This design was run with a modified .lib file in place of the original IHP SG13G2 PDK's. Gate delays, capacitances and power were changed (see the excerpt below), so these are not the results of the original IHP SG13G2. The PDK's .lef, .gds and wire RC files are unchanged.

## config.mk

```make
export PLATFORM = ihp-sg13g2
export DESIGN_NAME = bram_arbiter
export DESIGN_NICKNAME = d
export VERILOG_FILES = /design/src/rtl/bram_arbiter_pkg.sv /design/src/rtl/bram_arbiter_rr_arb2.sv /design/src/rtl/bram_arbiter.sv
export SDC_FILE = /design/constraint.sdc
export NUM_CORES = 1
export LEC_CHECK = 0
export BUFFER_PORTS_ARGS = -buffer_cell sg13g2_buf_2
export CAP_MARGIN = 10
export CORE_UTILIZATION = 30
export DETAILED_ROUTE_END_ITERATION = 8
export LIB_FILES = /design/modified/sg13g2_stdcell_typ_1p20V_25C.lib
export PLACE_DENSITY = 0.57
export SYNTH_ARGS = -nofsm -noshare
export SYNTH_HDL_FRONTEND = slang
export SYNTH_SLANG_ARGS = --single-unit
```

## constraint.sdc

```tcl
create_clock -name clk -period 3.3 [get_ports clk]
set_clock_uncertainty 0.15 [all_clocks]
set_input_delay 0.495 -clock clk [delete_from_list [all_inputs] [get_ports clk]]
set_output_delay 0.495 -clock clk [all_outputs]
set_load 0.01 [all_outputs]
```

## src/rtl/bram_arbiter_pkg.sv

```systemverilog
// Shared definitions for the BRAM arbiter: controller states, requester count
// and requester id width.
package bram_arb_pkg;

    typedef enum logic {
        ST_CLEAR,
        ST_RUN
    } state_t;

    localparam int NUM_REQ = 2;
    localparam int ID_W    = 1;

endpackage

```

## src/rtl/bram_arbiter_rr_arb2.sv

```systemverilog
// Two-way round-robin arbiter: grants the preferred requester if valid, else the
// other; after a grant the preference moves to the requester that lost.
module rr_arb2
    import bram_arb_pkg::*;
(
    input  logic               clk,
    input  logic               rst,
    input  logic [NUM_REQ-1:0] valid,
    input  logic               grant_en,
    output logic [NUM_REQ-1:0] grant
);

    logic ptr;

    always_comb begin
        grant = '0;
        if (grant_en) begin
            if (valid[ptr]) begin
                grant[ptr] = 1'b1;
            end else if (valid[~ptr]) begin
                grant[~ptr] = 1'b1;
            end
        end
    end

    // Granting requester 0 makes requester 1 preferred, and vice versa.
    always_ff @(posedge clk or posedge rst) begin
        if (rst) begin
            ptr <= 1'b0;
        end else if (|grant) begin
            ptr <= grant[0];
        end
    end

endmodule

```

## src/rtl/bram_arbiter.sv

```systemverilog
// Shares one single-bit simple-dual-port BRAM between two requesters: clears the
// memory after reset or on request, then round-robin arbitrates reads and writes.
module bram_arbiter
    import bram_arb_pkg::*;
#(
    parameter int ADDR_W = 17
) (
    input  logic                  clk,
    input  logic                  rst,
    input  logic                  clear_req,
    output logic                  clear_done,
    input  logic [1:0]            rd_valid,
    input  logic [2*ADDR_W-1:0]   rd_addr,
    output logic [1:0]            rd_ready,
    output logic                  rd_rsp_valid,
    output logic                  rd_rsp_id,
    output logic                  rd_rsp_data,
    input  logic [1:0]            wr_valid,
    input  logic [2*ADDR_W-1:0]   wr_addr,
    input  logic [1:0]            wr_data,
    output logic [1:0]            wr_ready,
    output logic [ADDR_W-1:0]     bram_read_addr,
    output logic [ADDR_W-1:0]     bram_write_addr,
    output logic                  bram_write_val,
    output logic                  bram_write_en,
    input  logic                  bram_read_val
);

    state_t              state;
    logic [ADDR_W-1:0]   clear_cnt;
    logic                grant_en;
    logic [NUM_REQ-1:0]  wr_grant;
    logic [NUM_REQ-1:0]  rd_grant;
    logic [NUM_REQ-1:0]  rd_elig;
    logic                wr_fire;
    logic                rd_fire;
    logic [ID_W-1:0]     wr_sel;
    logic [ID_W-1:0]     rd_sel;
    logic [ADDR_W-1:0]   wr_sel_addr;
    logic [ADDR_W-1:0]   rd_sel_addr;
    logic                pipe_valid;
    logic [ID_W-1:0]     pipe_id;

    assign grant_en   = (state == ST_RUN) && !clear_req;
    assign clear_done = (state == ST_RUN);

    rr_arb2 u_wr_arb (
        .clk      (clk),
        .rst      (rst),
        .valid    (wr_valid),
        .grant_en (grant_en),
        .grant    (wr_grant)
    );

    assign wr_fire     = |wr_grant;
    assign wr_sel      = wr_grant[1];
    assign wr_sel_addr = wr_sel ? wr_addr[2*ADDR_W-1:ADDR_W] : wr_addr[ADDR_W-1:0];

    // A read colliding with this cycle's granted write would see pre-write data,
    // so it is held back one cycle.
    always_comb begin
        rd_elig = '0;
        for (int unsigned i = 0; i < NUM_REQ; i++) begin
            rd_elig[i] = rd_valid[i] &&
                         !(wr_fire && (rd_addr[i*ADDR_W +: ADDR_W] == wr_sel_addr));
        end
    end

    rr_arb2 u_rd_arb (
        .clk      (clk),
        .rst      (rst),
        .valid    (rd_elig),
        .grant_en (grant_en),
        .grant    (rd_grant)
    );

    assign rd_fire     = |rd_grant;
    assign rd_sel      = rd_grant[1];
    assign rd_sel_addr = rd_sel ? rd_addr[2*ADDR_W-1:ADDR_W] : rd_addr[ADDR_W-1:0];

    assign rd_ready    = rd_grant;
    assign wr_ready    = wr_grant;
    assign rd_rsp_data = rd_rsp_valid & bram_read_val;

    always_ff @(posedge clk or posedge rst) begin
        if (rst) begin
            state           <= ST_CLEAR;
            clear_cnt       <= '0;
            bram_write_en   <= 1'b0;
            bram_write_addr <= '0;
            bram_write_val  <= 1'b0;
            bram_read_addr  <= '0;
            pipe_valid      <= 1'b0;
            pipe_id         <= '0;
            rd_rsp_valid    <= 1'b0;
            rd_rsp_id       <= 1'b0;
        end else begin
            // Read pipeline runs in every state so in-flight reads finish during a clear.
            pipe_valid   <= rd_fire;
            rd_rsp_valid <= pipe_valid;
            rd_rsp_id    <= pipe_id;
            if (rd_fire) begin
                pipe_id        <= rd_sel;
                bram_read_addr <= rd_sel_addr;
            end

            case (state)
                ST_CLEAR: begin
                    bram_write_en   <= 1'b1;
                    bram_write_val  <= 1'b0;
                    bram_write_addr <= clear_cnt;
                    clear_cnt       <= clear_cnt + ADDR_W'(1);
                    if (clear_cnt == '1) begin
                        state <= ST_RUN;
                    end
                end
                ST_RUN: begin
                    bram_write_en <= wr_fire;
                    if (wr_fire) begin
                        bram_write_addr <= wr_sel_addr;
                        bram_write_val  <= wr_data[wr_sel];
                    end
                    if (clear_req) begin
                        state     <= ST_CLEAR;
                        clear_cnt <= '0;
                    end
                end
                default: state <= ST_CLEAR;
            endcase
        end
    end

endmodule
```

## ihp-sg13g2_excerpts/config.mk

```make
# Excerpt of ihp-sg13g2/config.mk
# The design's config.mk overrides what is set with ?=.
export DONT_USE_CELLS += \
sg13g2_lgcp_1 \
sg13g2_sighold \
sg13g2_slgcp_1 \
sg13g2_dfrbp_2
export CORE_MARGIN ?= 17.5
export PLACE_DENSITY ?= 0.65
export MIN_ROUTING_LAYER    ?= Metal2
export MAX_ROUTING_LAYER    ?= Metal5
```

## ihp-sg13g2_excerpts/tech.lef

```lef
# Excerpt of ihp-sg13g2/lef/sg13g2_tech.lef
LAYER Metal2
  TYPE ROUTING ;
  DIRECTION VERTICAL ;
  PITCH 0.48 ;
  WIDTH 0.20 ;
END Metal2
LAYER Metal3
  TYPE ROUTING ;
  DIRECTION HORIZONTAL ;
  PITCH 0.42 ;
  WIDTH 0.20 ;
END Metal3
LAYER Metal4
  TYPE ROUTING ;
  DIRECTION VERTICAL ;
  PITCH 0.48 ;
  WIDTH 0.20 ;
END Metal4
LAYER Metal5
  TYPE ROUTING ;
  DIRECTION HORIZONTAL ;
  PITCH 0.42 ;
  WIDTH 0.20 ;
END Metal5
# Excerpt of ihp-sg13g2/lef/sg13g2_stdcell.lef
SITE CoreSite
  CLASS CORE ;
  SIZE 0.48 BY 3.78 ;
END CoreSite
```

## ihp-sg13g2_excerpts/setRC.tcl

```tcl
# Excerpt of ihp-sg13g2/setRC.tcl
# kohm/um and pF/um, for estimates until the routed wires are extracted.
set_layer_rc -layer Metal2 -resistance 2.53519E-03 -capacitance 1.69121E-04
set_layer_rc -layer Metal3 -resistance 1.54329E-03 -capacitance 1.82832E-04
set_layer_rc -layer Metal4 -resistance 6.31424E-04 -capacitance 1.66454E-04
set_layer_rc -layer Metal5 -resistance 6.84051E-04 -capacitance 8.57431E-05
set_wire_rc -signal -resistance 2.07259E-03 -capacitance 1.73072E-04
set_wire_rc -clock -resistance 2.48603E-03 -capacitance 1.44812E-04
```

## ihp-sg13g2_excerpts/modified/cells.lib

```liberty
/* modified .lib: these are not the original PDK's values */
/* An excerpt, not the whole library; the values are the modified ones that the flow read. Cells:
   for some kinds of gate, the type with the most instances after synthesis of run 1. It also covers
   part of the worst setup path after synthesis of run 1. Some of that path's arcs have their delay
   table, with only the index points near the path's slews and loads. Where several tables fit an
   arc's edges, the slowest sets its delay; tables that set no delay on this path are left out. The
   other tables are samples, cut to their first index points. Other cells, attributes and tables are
   omitted. */
/* /design/modified/sg13g2_stdcell_typ_1p20V_25C.lib (modified) */
library (sg13g2_stdcell_typ_1p20V_25C) {
  delay_model : table_lookup;
  capacitive_load_unit (1,pf);
  leakage_power_unit : "1pW";
  time_unit : "1ns";
  voltage_unit : "1V";
  nom_voltage : 1.2;
  power_lut_template (POWER_7x7ds1) {
    variable_1 : input_transition_time;
    variable_2 : total_output_net_capacitance;
  }
  lu_table_template (TIMING_DELAY_7x7ds1) {
    variable_1 : input_net_transition;
    variable_2 : total_output_net_capacitance;
  }
  power_lut_template (passive_POWER_7x1ds1) {
    variable_1 : input_transition_time;
  }
  cell (sg13g2_a21oi_1) {
    area : 9.072;
    cell_leakage_power : 148.82;
    pin (Y) {
      direction : "output";
      function : "!((A1*A2)+B1)";
      timing () {
        related_pin : "A1";
        timing_sense : negative_unate;
        timing_type : combinational;
        cell_rise (TIMING_DELAY_7x7ds1) {
          index_1 ("0.0186, 0.0966, 0.174");
          index_2 ("0.001, 0.0234, 0.039");
          values ( \
            "0.0483175, 0.184064, 0.276798", \
            "0.0748272, 0.217497, 0.310668", \
            "0.0893387, 0.245606, 0.339962" \
          );
        }
      }
      internal_power () {
        related_pin : "B1";
        rise_power (POWER_7x7ds1) {
          index_1 ("0.0186, 0.0966, 0.174");
          index_2 ("0.001, 0.0234");
          values ( \
            "0.0025355, 0.00304138", \
            "0.00246829, 0.00276001", \
            "0.0026424, 0.00267346" \
          );
        }
      }
    }
    pin (A1) {
      direction : "input";
      capacitance : 0.00262211;
    }
    pin (A2) {
      direction : "input";
      capacitance : 0.00265306;
    }
    pin (B1) {
      direction : "input";
      capacitance : 0.00250411;
    }
  }
  cell (sg13g2_and2_1) {
    area : 9.072;
    cell_leakage_power : 123.849;
    pin (X) {
      direction : "output";
      function : "(A*B)";
    }
    pin (A) {
      direction : "input";
      capacitance : 0.00282224;
    }
    pin (B) {
      direction : "input";
      capacitance : 0.00281509;
    }
  }
  cell (sg13g2_and3_1) {
    area : 12.7008;
    pin (X) {
      direction : "output";
      function : "(A*B*C)";
      timing () {
        related_pin : "C";
        timing_sense : positive_unate;
        timing_type : combinational;
        cell_fall (TIMING_DELAY_7x7ds1) {
          index_1 ("0.0186, 0.0966, 0.174");
          index_2 ("0.001, 0.0234");
          values ( \
            "0.083641, 0.154648", \
            "0.130194, 0.20207", \
            "0.161743, 0.235282" \
          );
        }
      }
    }
    pin (A) {
      direction : "input";
      capacitance : 0.00281465;
    }
    pin (B) {
      direction : "input";
      capacitance : 0.002791;
    }
    pin (C) {
      direction : "input";
      capacitance : 0.00279995;
    }
  }
  cell (sg13g2_buf_1) {
    area : 7.2576;
    cell_leakage_power : 215.118;
    pin (X) {
      direction : "output";
      function : "A";
    }
    pin (A) {
      direction : "input";
      capacitance : 0.00224076;
    }
  }
  cell (sg13g2_buf_4) {
    area : 14.5152;
    pin (X) {
      direction : "output";
      function : "A";
      timing () {
        related_pin : "A";
        timing_sense : positive_unate;
        timing_type : combinational;
        cell_fall (TIMING_DELAY_7x7ds1) {
          index_1 ("0.0966, 0.174, 0.3294");
          index_2 ("0.001, 0.0936");
          values ( \
            "0.17373, 0.287196", \
            "0.216673, 0.333769", \
            "0.277781, 0.403304" \
          );
        }
      }
    }
    pin (A) {
      direction : "input";
      capacitance : 0.00366513;
    }
  }
  cell (sg13g2_dfrbpq_1) {
    area : 48.9888;
    cell_leakage_power : 903.613;
    pin (Q) {
      direction : "output";
      function : "IQ";
      timing () {
        related_pin : "CLK";
        timing_sense : non_unate;
        timing_type : rising_edge;
        cell_rise (TIMING_DELAY_7x7ds1) {
          index_1 ("0.0186, 0.0966, 0.174");
          index_2 ("0.001, 0.0234");
          values ( \
            "0.209458, 0.296885", \
            "0.259803, 0.348001", \
            "0.2942, 0.382235" \
          );
        }
      }
    }
    pin (CLK) {
      direction : "input";
      capacitance : 0.00318513;
      internal_power () {
        rise_power (passive_POWER_7x1ds1) {
          index_1 ("0.0186, 0.0966");
          values ( \
            "0.0118201, 0.0114067" \
          );
        }
      }
    }
    pin (D) {
      direction : "input";
      capacitance : 0.00163256;
    }
    pin (RESET_B) {
      direction : "input";
      capacitance : 0.00584966;
    }
    ff (IQ,IQN) {
      clear : "RESET_B'";
      clocked_on : "CLK";
      next_state : "D";
    }
  }
  cell (sg13g2_inv_1) {
    area : 5.4432;
    cell_leakage_power : 78.754;
    pin (Y) {
      direction : "output";
      function : "!(A)";
    }
    pin (A) {
      direction : "input";
      capacitance : 0.00355564;
    }
  }
  cell (sg13g2_inv_8) {
    area : 18.144;
    pin (Y) {
      direction : "output";
      function : "!(A)";
      timing () {
        related_pin : "A";
        timing_sense : negative_unate;
        timing_type : combinational;
        cell_rise (TIMING_DELAY_7x7ds1) {
          index_1 ("0.0186, 0.0966");
          index_2 ("0.001, 0.1872");
          values ( \
            "0.0212312, 0.110016", \
            "0.0390645, 0.16512" \
          );
        }
      }
    }
    pin (A) {
      direction : "input";
      capacitance : 0.0278389;
    }
  }
  cell (sg13g2_mux2_1) {
    area : 18.144;
    cell_leakage_power : 236.485;
    pin (X) {
      direction : "output";
      function : "(!S*A0)+(S*A1)";
      timing () {
        related_pin : "S";
        timing_sense : negative_unate;
        timing_type : combinational;
        when : "(A0 * !A1)";
        cell_fall (TIMING_DELAY_7x7ds1) {
          index_1 ("0.0186, 0.0966");
          index_2 ("0.001, 0.0234, 0.039");
          values ( \
            "0.141379, 0.208778, 0.245627", \
            "0.175432, 0.242757, 0.279731" \
          );
        }
      }
    }
    pin (A0) {
      direction : "input";
      capacitance : 0.00347569;
    }
    pin (A1) {
      direction : "input";
      capacitance : 0.00360576;
    }
    pin (S) {
      direction : "input";
      capacitance : 0.00631289;
    }
  }
  cell (sg13g2_nand2_1) {
    area : 7.2576;
    cell_leakage_power : 81.2456;
    pin (Y) {
      direction : "output";
      function : "!(A*B)";
    }
    pin (A) {
      direction : "input";
      capacitance : 0.00277049;
    }
    pin (B) {
      direction : "input";
      capacitance : 0.002859;
    }
  }
  cell (sg13g2_nand4_1) {
    area : 10.8864;
    pin (Y) {
      direction : "output";
      function : "!(A*B*C*D)";
      timing () {
        related_pin : "A";
        timing_sense : negative_unate;
        timing_type : combinational;
        cell_fall (TIMING_DELAY_7x7ds1) {
          index_1 ("0.174, 0.3294");
          index_2 ("0.001, 0.0234, 0.039");
          values ( \
            "0.152555, 0.454117, 0.639725", \
            "0.192098, 0.544236, 0.739077" \
          );
        }
      }
    }
    pin (A) {
      direction : "input";
      capacitance : 0.00275619;
    }
    pin (B) {
      direction : "input";
      capacitance : 0.00288993;
    }
    pin (C) {
      direction : "input";
      capacitance : 0.00290791;
    }
    pin (D) {
      direction : "input";
      capacitance : 0.00287937;
    }
  }
  cell (sg13g2_nor2_1) {
    area : 7.2576;
    pin (Y) {
      direction : "output";
      function : "!(A+B)";
      timing () {
        related_pin : "B";
        timing_sense : negative_unate;
        timing_type : combinational;
        cell_rise (TIMING_DELAY_7x7ds1) {
          index_1 ("0.0186, 0.0966");
          index_2 ("0.001, 0.0234");
          values ( \
            "0.0567099, 0.268614", \
            "0.0933093, 0.325101" \
          );
        }
      }
    }
    pin (A) {
      direction : "input";
      capacitance : 0.00294946;
    }
    pin (B) {
      direction : "input";
      capacitance : 0.00283149;
    }
  }
  cell (sg13g2_nor3_1) {
    area : 9.072;
    cell_leakage_power : 137.872;
    pin (Y) {
      direction : "output";
      function : "!(A+B+C)";
    }
    pin (A) {
      direction : "input";
      capacitance : 0.00292065;
    }
    pin (B) {
      direction : "input";
      capacitance : 0.00293159;
    }
    pin (C) {
      direction : "input";
      capacitance : 0.0028118;
    }
  }
  cell (sg13g2_o21ai_1) {
    area : 9.072;
    cell_leakage_power : 124.107;
    pin (Y) {
      direction : "output";
      function : "!((A1+A2)*B1)";
      timing () {
        related_pin : "A1";
        timing_sense : negative_unate;
        timing_type : combinational;
        cell_rise (TIMING_DELAY_7x7ds1) {
          index_1 ("0.0186, 0.0966");
          index_2 ("0.001, 0.0234");
          values ( \
            "0.0995938, 0.333204", \
            "0.142069, 0.381488" \
          );
        }
      }
      internal_power () {
        related_pin : "B1";
        rise_power (POWER_7x7ds1) {
          index_1 ("0.0186, 0.0966, 0.174");
          index_2 ("0.001, 0.0234");
          values ( \
            "0.00136365, 0.00177718", \
            "0.00124016, 0.00158713", \
            "0.00135955, 0.00147065" \
          );
        }
      }
    }
    pin (A1) {
      direction : "input";
      capacitance : 0.00387728;
    }
    pin (A2) {
      direction : "input";
      capacitance : 0.00384169;
    }
    pin (B1) {
      direction : "input";
      capacitance : 0.00369107;
    }
  }
  cell (sg13g2_or2_1) {
    area : 9.072;
    cell_leakage_power : 106.852;
    pin (X) {
      direction : "output";
      function : "(A+B)";
      timing () {
        related_pin : "A";
        timing_sense : positive_unate;
        timing_type : combinational;
        cell_fall (TIMING_DELAY_7x7ds1) {
          index_1 ("0.174, 0.3294");
          index_2 ("0.001, 0.0234");
          values ( \
            "0.199633, 0.293647", \
            "0.241269, 0.340067" \
          );
        }
      }
    }
    pin (A) {
      direction : "input";
      capacitance : 0.00241938;
    }
    pin (B) {
      direction : "input";
      capacitance : 0.00225118;
    }
  }
  cell (sg13g2_xnor2_1) {
    area : 14.5152;
    cell_leakage_power : 389.534;
    pin (Y) {
      direction : "output";
      function : "!(A^B)";
      timing () {
        related_pin : "A";
        timing_sense : non_unate;
        timing_type : combinational;
        cell_rise (TIMING_DELAY_7x7ds1) {
          index_1 ("0.0186, 0.0966, 0.174");
          index_2 ("0.001, 0.0234, 0.039");
          values ( \
            "0.0805062, 0.275894, 0.408994", \
            "0.121268, 0.323503, 0.457141", \
            "0.14659, 0.364623, 0.499416" \
          );
        }
      }
    }
    pin (A) {
      direction : "input";
      capacitance : 0.00652128;
    }
    pin (B) {
      direction : "input";
      capacitance : 0.00590244;
    }
  }
}
```

The following results are with the modified .lib, not the original.
Cells and area after synthesis of run 1, for the excerpt's cell types
{"cell": "inv_1", "n": 61, "total_area_um2": 332.0}
{"cell": "dfrbpq_1", "n": 60, "total_area_um2": 2939.3}
{"cell": "o21ai_1", "n": 42, "total_area_um2": 381.0}
{"cell": "a21oi_1", "n": 37, "total_area_um2": 335.7}
{"cell": "nand2_1", "n": 35, "total_area_um2": 254.0}
{"cell": "nor3_1", "n": 23, "total_area_um2": 208.7}
{"cell": "xnor2_1", "n": 17, "total_area_um2": 246.8}
{"cell": "buf_1", "n": 16, "total_area_um2": 116.1}
{"cell": "nor2_1", "n": 14, "total_area_um2": 101.6}
{"cell": "nand4_1", "n": 13, "total_area_um2": 141.5}
{"cell": "mux2_1", "n": 11, "total_area_um2": 199.6}
{"cell": "and2_1", "n": 10, "total_area_um2": 90.7}
{"cell": "buf_4", "n": 4, "total_area_um2": 58.1}
{"cell": "and3_1", "n": 2, "total_area_um2": 25.4}
{"cell": "or2_1", "n": 2, "total_area_um2": 18.1}
{"cell": "inv_8", "n": 1, "total_area_um2": 18.1}
{"cell": "other types (14)", "n": 129, "total_area_um2": 1637.2}
{"cell": "all cells", "n": 477, "total_area_um2": 7103.9}

Worst setup path after synthesis of run 1, arc by arc
Ideal clock, no wire load.
{"block": "synth_path_start", "path_type": "in2out", "port_arrival_ns": 0.4950}
{"cell": "nand3b_1", "arc": "A_N to Y", "edges": "fall to fall", "in_slew_ns": 0.0000, "output_load_pF": 0.0111, "arc_delay_ns": 0.1958, "out_arrival_ns": 0.6908}
{"cell": "or2_1", "arc": "A to X", "edges": "fall to fall", "in_slew_ns": 0.1774, "output_load_pF": 0.0083, "arc_delay_ns": 0.2314, "out_arrival_ns": 0.9222}
{"cell": "buf_8", "arc": "A to X", "edges": "fall to fall", "in_slew_ns": 0.0643, "output_load_pF": 0.0519, "arc_delay_ns": 0.1791, "out_arrival_ns": 1.1013}
{"cell": "inv_8", "arc": "A to Y", "edges": "fall to rise", "in_slew_ns": 0.0628, "output_load_pF": 0.0445, "arc_delay_ns": 0.0570, "out_arrival_ns": 1.1583}
{"cell": "mux2_1", "arc": "S to X", "edges": "rise to fall", "in_slew_ns": 0.0486, "output_load_pF": 0.0029, "arc_delay_ns": 0.1603, "out_arrival_ns": 1.3186}
{"cell": "nor4_1", "arc": "A to Y", "edges": "fall to rise", "in_slew_ns": 0.0364, "output_load_pF": 0.0028, "arc_delay_ns": 0.2287, "out_arrival_ns": 1.5473}
{"cell": "nand4_1", "arc": "A to Y", "edges": "rise to fall", "in_slew_ns": 0.1807, "output_load_pF": 0.0035, "arc_delay_ns": 0.1883, "out_arrival_ns": 1.7356}
{"cell": "buf_4", "arc": "A to X", "edges": "fall to fall", "in_slew_ns": 0.1522, "output_load_pF": 0.0262, "arc_delay_ns": 0.2362, "out_arrival_ns": 1.9718}
{"cell": "and3_1", "arc": "C to X", "edges": "fall to fall", "in_slew_ns": 0.0686, "output_load_pF": 0.0026, "arc_delay_ns": 0.1184, "out_arrival_ns": 2.0902}
{"cell": "buf_2", "arc": "A to X", "edges": "fall to fall", "in_slew_ns": 0.0269, "output_load_pF": 0.0290, "arc_delay_ns": 0.1786, "out_arrival_ns": 2.2688}
{"cell": "buf_4", "arc": "A to X", "edges": "fall to fall", "in_slew_ns": 0.0982, "output_load_pF": 0.0274, "arc_delay_ns": 0.2070, "out_arrival_ns": 2.4757}
{"cell": "nor2_1", "arc": "B to Y", "edges": "fall to rise", "in_slew_ns": 0.0659, "output_load_pF": 0.0100, "arc_delay_ns": 0.1689, "out_arrival_ns": 2.6446}
{"block": "synth_path_end", "arrival_ns": 2.6446, "required_time_ns": 2.6550, "setup_slack_ns": 0.0104}

The following results are with the modified .lib, not the original.
==> impl_summary.log, run 1 <==
[metrics] synthesized flop and latch total: 60
[metrics] Synth Net Count: 555
[metrics] number of detailed-routing iterations run before antenna repair: 4
[metrics] outcome: complete, but fails checks
[metrics] maximum level of the CTS H-tree: 4
[metrics] Unique masters post-synth: 30
[metrics] kind of capture point of the worst setup path: output port
[metrics] WL final: 22.1 mm
[metrics] fraction of final layout cells sized beyond drive strength 1: 24.0%
[metrics] Initial Utilization: 30.6%
[metrics] main flop type after synthesis: sg13g2_dfrbpq_1
[metrics] number of pins exceeding their max-slew limit in the final report: 0
[metrics] netlist area before placement: 7110 sq um
[metrics] maximum clock path buffer count: 2
[metrics] slowest stage cell on the critical path: sg13g2_nor2b_2
[metrics] violations in the final reports: fanout limit, setup timing
[metrics] number of standard cells in the layout, taps in and fillers out: 678
[metrics] final-report setup violation count: 2
[metrics] arrival time reported for the critical path endpoint: 3.00 ns
[metrics] clock tree root buffer cell: sg13g2_buf_8
[metrics] horizontal die dimension: 189 microns
[metrics] gate count after technology mapping: 477
[metrics] top routing layer used: Metal5
[metrics] combinational family with the most area after synthesis: compound AO/OA/AOI/OAI gates
[metrics] DRC viols: 0
[metrics] routed len/inst: 32.7 microns
[metrics] simple-gate share of the synthesized area: 17.1%
[metrics] class of the worst hold path: in2reg
[metrics] total placed cells including tap cells: 645
[metrics] number of hold violations in the final report: 0
[metrics] Global Route Usage Sum: 8.32%
[metrics] sequence of cells on the critical path: nand3b_1 -> or2_2 -> inv_8 -> buf_8 -> mux2_1 -> a22oi_1 -> nand4_1 -> o21ai_1 -> nor2b_2 -> buf_8
[metrics] first-pass GRT wire length: 32.5 mm
[metrics] category of the most critical setup path: reg2out
[metrics] maximum fanout encountered on the critical timing path: 5
[metrics] multiplexer area fraction after synthesis: 2.81%
[metrics] via density per instance: 6.26
[metrics] number of warnings issued by yosys: 1
[metrics] Num CTS Buffers: 17
[metrics] vias in the first global route: 4352
[metrics] Critical Path Source Type: flip-flop
[metrics] area inside the core boundary: 23200 sq um
[metrics] relative slew slack: 79.6%
[metrics] share of the synthesized area in compound gates (AO/OA/AOI/OAI): 21.2%
[metrics] Metal3 Wirelength: 10.5 mm
[metrics] dominant delay contributor by cell family on the critical path: simple AND/OR/NAND/NOR gates
[metrics] Least-Margin Pin Slew: 0.513 ns
[metrics] relative contribution of sequential cells to total power: 51.7%
[metrics] Rows: 40
[metrics] antenna violations before repair: 0
[metrics] routed wire length on Metal4: 934 microns
[metrics] Die Ht: 189 microns
[metrics] Worst VDD drop: 0.0119 V
[metrics] Metal2 wire length: 10.7 mm
[metrics] part of the power in combinational logic: 12.6%
[metrics] post-route antenna net violation count: 0
[metrics] worst path setup slack after routing: -0.344 ns
[metrics] initial drt markers: 320
[metrics] number of tap cells inserted: 0
[metrics] Congestion Overflow GR: 0
[metrics] Post-Route Utilization: 40.8%
[metrics] most numerous cell types in the synthesized netlist: sg13g2_inv_1, sg13g2_dfrbpq_1, sg13g2_o21ai_1, sg13g2_a21oi_1, sg13g2_nand2_1
[metrics] I/O pin count: 122
[metrics] total power consumption of the routed design: 2.44 mW
[metrics] XOR/XNOR Fraction of Synth Area: 6.74%
[metrics] Critical Path Most Common Cell: sg13g2_buf_8
[metrics] post-synthesis cell type with the largest combined area: sg13g2_dfrbpq_1
[metrics] Worst Path Buf+Inv: 3
[metrics] RSZ-0062 raised after global routing: yes
[metrics] Peak Freq: 274 MHz
[metrics] Yosys top cell area share: 41.4%
[metrics] overall die area: 35700 sq um
[metrics] CP max stage delay: 0.36 ns
[metrics] synthesis-to-finish area growth: 33.4%
[metrics] # nets final: 754
[metrics] switching power total: 0.526 mW
[metrics] CTS tree: built
[metrics] reported max-cap violation count: 0
[metrics] pin count of the biggest net entering global routing: 17
[metrics] count of clock tree sinks: 60
[metrics] Req. time, crit path: 2.65 ns
[metrics] post-synthesis sequential area ratio: 41.4%
[metrics] count leader, synth: sg13g2_inv_1
[metrics] max-fanout violation count: 1
[metrics] gpl congestion: 0.550
[metrics] post-layout minimum cycle time: 3.64 ns
[metrics] clock latency on the worst-skew pair: 0.57 ns
[metrics] n_diodes: 0
[metrics] Area contributors post-synth: sg13g2_dfrbpq_1, sg13g2_a221oi_1, sg13g2_o21ai_1, sg13g2_a22oi_1, sg13g2_a21oi_1
[metrics] mean cell area of the mapped netlist: 14.9 sq um
[metrics] Clk network pwr share: 35.7%
[metrics] Buffers on Ports: 121
[metrics] HPWL after detailed placement: 18.4 mm
[metrics] Via Count: 4243
[metrics] internal power of the cells: 1.91 mW
[metrics] Period Utilization, post-route: 110%
[metrics] Worst-path clk slew: 0.06 ns
[metrics] pwr dens: 257 nW/um^2
[metrics] fraction of power spent switching nets: 21.6%
[metrics] fill cell total of the finished layout: 1494
[metrics] static leakage: 1530 nW
[metrics] pre-CTS setup slack: -0.556 ns
-- cell usage in the layout (no fill, tap or decap), drive strengths merged --
master,n
nor3,23
and3,2
a221oi,28
o21ai,42
nor2,14
nand4,13
xor2,16
inv,66
nand2,35
buf,230
mux2,11
xnor2,17
or2,2
a22oi,33
or4,1
nand2b,12
nand3b,4
a21o,2
a21oi,37
dfrbpq,60
and2,10
nor4,1
and4,3
nor2b,7
nand3,9
-- power groups by stage --
stage / logic (mW) / clock network (mW) / registers, mW
2_1_floorplan: 0.146 / 0 / 1.28
3_3_place_gp: 0.300 / 0 / 1.28
3_5_place_dp: 0.303 / 0 / 1.28
4_1_cts: 0.306 / 0.886 / 1.26
5_1_grt: 0.341 / 0.918 / 1.27
6_report: 0.308 / 0.870 / 1.26
-- flip-flops by register name, indices dropped and copies added, names as in the netlist --
register / count
bram_write_en: 1
pipe_id: 1
clear_done: 1
rd_rsp_id: 1
u_wr_arb.ptr: 1
u_rd_arb.ptr: 1
pipe_valid: 1
bram_write_val: 1
bram_write_addr: 17
bram_read_addr: 17
rd_rsp_valid: 1
clear_cnt: 17
-- path summary, 6_finish.rpt --
path	from	to	slack, ns	cells past startpoint
hold reg to reg	pipe_valid$_DFF_PP0_	rd_rsp_valid$_DFF_PP0_	0.12	0
max in group asynchronous	rst	bram_read_addr[0]$_DFFE_PP0P_	1.83	4
setup reg to reg	clear_done$_DFF_PP0_	bram_read_addr[13]$_DFFE_PP0P_	0.11	13
setup / recovery	clear_done$_DFF_PP0_	rd_ready[1]	-0.34	10
min in group asynchronous	rst	clear_cnt[13]$_DFFE_PP0P_	0.24	2
hold / removal	wr_data[1]	bram_write_val$_DFFE_PP0P_	0.05	3
-- through the flow --
stage / setup TNS [ns] / area, sq um / hold WS, ns
after global placement: -8.16 / 8410 / 0.100
after global routing: -0.998 / 9480 / 0.0164
after detailed placement: -10.12 / 8410 / 0.102
final: -0.631 / 9480 / 0.0465
after floorplan: 0 / 7110 / 0.0993
after CTS: -0.600 / 9330 / 0.0283
-- per-layer routing --
metal	vias to the layer above	global-route usage, %
Metal3	132	13.9
Metal4	2	0.375
Metal2	1979	19.6
Metal1	2130	-
Metal5	-	0
-- repair_timing --
item	CTS	global route
setup buffers	7	6
pin swaps	7	11
endpoints found under the setup margin	19	16
gates resized for setup	12	16
hold buffers	0	0
endpoints found under the hold margin	0	0
-- worst reg2reg max path, stage delays in order (launching register included) --
cell and delay [ns]:
sg13g2_dfrbpq_2 0.29, sg13g2_nand3b_1 0.16, sg13g2_or2_2 0.33, sg13g2_inv_8 0.08, sg13g2_buf_8 0.15, sg13g2_mux2_1 0.18
sg13g2_a22oi_1 0.12, sg13g2_nand4_1 0.31, sg13g2_o21ai_1 0.32, sg13g2_buf_2 0.28, sg13g2_buf_4 0.23, sg13g2_buf_1 0.19
sg13g2_nor3_1 0.10, sg13g2_a221oi_1 0.11
-- area by class of cell --
cell class | instances | area (sq um) | area share (%)
Multi-Input combinational cell | 322 | 3430 | 36.2
Sequential cell | 60 | 2940 | 31.0
Timing Repair Buffer | 213 | 1980 | 20.9
Clock buffer | 17 | 749 | 7.91
Inverter | 62 | 350 | 3.70
Clock inverter | 4 | 21.8 | 0.230
-- cell families after synthesis --
kind of cell              count (synthesis)
AOI/OAI and AO/OA                       142
and+or+nand+nor                         136
buffers and inverters                    95
DFF                                      60
xor gates and xnor gates                 33
muxes                                    11
No activity file was read; power rests on OpenSTA's default activity.
==> run 2, diff against run 1 <==
--- a/config.mk
+++ b/config.mk
@@ -10,7 +10,6 @@
 export CORE_UTILIZATION = 30
 export DETAILED_ROUTE_END_ITERATION = 8
 export LIB_FILES = /design/modified/sg13g2_stdcell_typ_1p20V_25C.lib
-export PLACE_DENSITY = 0.57
 export SYNTH_ARGS = -nofsm -noshare
 export SYNTH_HDL_FRONTEND = slang
 export SYNTH_SLANG_ARGS = --single-unit
==> constraint.sdc (replaced) <==
create_clock -name clk -period 3.15 [get_ports clk]
set_clock_uncertainty 0.15 [all_clocks]
set_input_delay 0.4725 -clock clk [delete_from_list [all_inputs] [get_ports clk]]
set_output_delay 0.4725 -clock clk [all_outputs]
set_load 0.01 [all_outputs]
The following results are with the modified .lib, not the original.
==> impl_summary.log, run 2 (same netlist as run 1, synthesis figures left out) <==
[metrics] outcome: complete, but fails checks
[metrics] violations in the final reports: fanout limit, setup timing
[metrics] fraction of final layout cells sized beyond drive strength 1: 25.2%
[metrics] relative slew slack: 81.3%
[metrics] hold endpoint: bram_read_addr[7]$_DFFE_PP0P_
[metrics] first-pass GRT wire length: 31.9 mm
[metrics] kind of capture point of the worst setup path: output port
[metrics] number of standard cells in the layout, taps in and fillers out: 674
[metrics] pre-CTS setup slack: -0.545 ns
[metrics] terminus of the critical flop-to-flop path: bram_read_addr[12]$_DFFE_PP0P_
[metrics] CP max stage delay: 0.29 ns
[metrics] WL final: 21.9 mm
[metrics] clock latency on the worst-skew pair: 0.56 ns
[metrics] FF-to-FF Start: u_wr_arb.ptr$_DFFE_PP0P_
[metrics] reported max-cap violation count: 0
[metrics] Worst Path Buf+Inv: 4
[metrics] number of hold violations in the final report: 0
[metrics] Multi-input gate area: 3430 sq um
[metrics] vias in the first global route: 4327
[metrics] storage element area: 2940 sq um
[metrics] Least-Margin Pin Slew: 0.469 ns
[metrics] Rows: 40
[metrics] Die Ht: 189 microns
[metrics] arrival time reported for the critical path endpoint: 2.93 ns
[metrics] maximum level of the CTS H-tree: 4
[metrics] Worst-path clk slew: 0.06 ns
[metrics] minimum hold slack: 0.0730 ns
[metrics] area inside the core boundary: 23200 sq um
[metrics] antenna violations before repair: 0
[metrics] Congestion Overflow GR: 0
[metrics] Worst VDD drop: 0.00259 V
[metrics] number of tap cells inserted: 0
[metrics] most frequent cells in the layout: sg13g2_buf_2, sg13g2_inv_1, sg13g2_buf_1
[metrics] CTS tree: built
[metrics] Post-Route Setup TNS: -2.21 ns
[metrics] Metal3 Wirelength: 10.0 mm
[metrics] gpl congestion: 0.543
[metrics] hold path startpoint: rd_addr[24]
[metrics] total power consumption of the routed design: 2.55 mW
[metrics] Global Route Usage Sum: 8.10%
[metrics] Req. time, crit path: 2.53 ns
[metrics] most common library cell in the layout ignoring fill and taps: sg13g2_buf_2
[metrics] Num CTS Buffers: 17
[metrics] dominant delay contributor by cell family on the critical path: simple AND/OR/NAND/NOR gates
[metrics] RSZ-0062 raised after global routing: yes
[metrics] fill cell total of the finished layout: 1473
[metrics] number of detailed-routing iterations run before antenna repair: 4
[metrics] post-layout minimum cycle time: 3.55 ns
[metrics] maximum fanout encountered on the critical timing path: 5
[metrics] sequence of cells on the critical path: nor2b_1 -> or2_2 -> buf_8 -> buf_1 -> nand4_1 -> a22oi_1 -> nand4_1 -> o21ai_1 -> buf_8 -> nor2_2 -> buf_2
[metrics] post-route antenna net violation count: 0
[metrics] Metal2 wire length: 10.6 mm
[metrics] Via Count: 4391
[metrics] HPWL after detailed placement: 17.9 mm
[metrics] n_diodes: 0
[metrics] horizontal die dimension: 189 microns
[metrics] via density per instance: 6.51
[metrics] worst path setup slack after routing: -0.399 ns
[metrics] Buffers on Ports: 121
[metrics] Initial Utilization: 30.6%
[metrics] final instance area: 9590 sq um
[metrics] overall die area: 35700 sq um
[metrics] synthesis-to-finish area growth: 35.0%
[metrics] pwr dens: 266 nW/um^2
[metrics] initial drt markers: 323
[metrics] Critical Path Source Type: flip-flop
[metrics] final-report setup violation count: 20
[metrics] total placed cells including tap cells: 638
[metrics] depth of the worst register-to-register path: 15
[metrics] max-fanout violation count: 1
[metrics] Post-Route Utilization: 41.3%
[metrics] class of the worst hold path: in2reg
[metrics] Worst Hold Depth: 3
[metrics] routed wire length on Metal4: 1.27 mm
[metrics] slowest stage cell on the critical path: sg13g2_o21ai_1
[metrics] Post-DP Area: 8430 sq um
[metrics] I/O pin count: 122
[metrics] pin count of the biggest net entering global routing: 17
[metrics] Period Utilization, post-route: 113%
[metrics] count of clock tree sinks: 60
[metrics] category of the most critical setup path: reg2out
[metrics] DRC viols: 0
[metrics] static leakage: 1530 nW
[metrics] # nets final: 750
[metrics] clock tree root buffer cell: sg13g2_buf_8
[metrics] Peak Freq: 282 MHz
[metrics] maximum clock path buffer count: 2
[metrics] worst reg-to-reg setup slack: -0.17 ns
[metrics] leading registers by flop count: bram_read_addr (17), bram_write_addr (17), clear_cnt (17)
[metrics] number of pins exceeding their max-slew limit in the final report: 0
[metrics] routed len/inst: 32.5 microns
[run 2: how the worst max path moves through the flow]
stage / startpoint / endpoint / slack [ns] / depth (start not counted)
3_3_place_gp: clear_req / rd_ready[0] / -0.36 / 11
6_report: u_wr_arb.ptr$_DFFE_PP0P_ / rd_ready[0] / -0.40 / 11
5_1_grt: clear_done$_DFF_PP0_ / rd_ready[0] / -0.51 / 10
2_1_floorplan: clear_req / rd_ready[0] / -0.03 / 12
4_1_cts: clear_done$_DFF_PP0_ / rd_ready[0] / -0.38 / 11
3_5_place_dp: wr_valid[0] / bram_read_addr[4]$_DFFE_PP0P_ / -0.55 / 13
[run 2: where the power goes]
| part | switching, mW | internal, mW |
|---|---|---|
| combinational | 0.179 | 0.142 |
| clock | 0.307 | 0.599 |
| sequential | 0.0629 | 1.26 |
| total | 0.549 | 2.00 |
[run 2: layout make-up]
| class | instances | area share, % |
|---|---|---|
| Clock buffer | 17 | 7.81 |
| Clock inverter | 4 | 0.227 |
| Inverter | 62 | 3.65 |
| Multi-Input combinational cell | 322 | 35.8 |
| Sequential cell | 60 | 30.7 |
| Timing Repair Buffer | 209 | 21.8 |
[run 2: layer usage]
layer	up-vias	global-route usage, %	share of wire (%)
Metal4	4	0.150	5.8
Metal3	215	13.0	46
Metal1	2126	-	-
Metal5	-	0	0.078
Metal2	2046	20.1	48
[run 2: worst min-delay path: cells and delay by family]
family	cells	cell delay (ns)
AOI/OAI and AO/OA	1	0.07
buffers and inverters	2	0.19
[run 2: repair_timing]
action / 4_1_cts / 5_1_grt
hold endpoints to repair: 0 / 1
hold buffers: 0 / 1
pin swaps: 8 / 9
endpoints found under the setup margin: 20 / 22
resized for setup: 11 / 23
setup buffers: 7 / 8
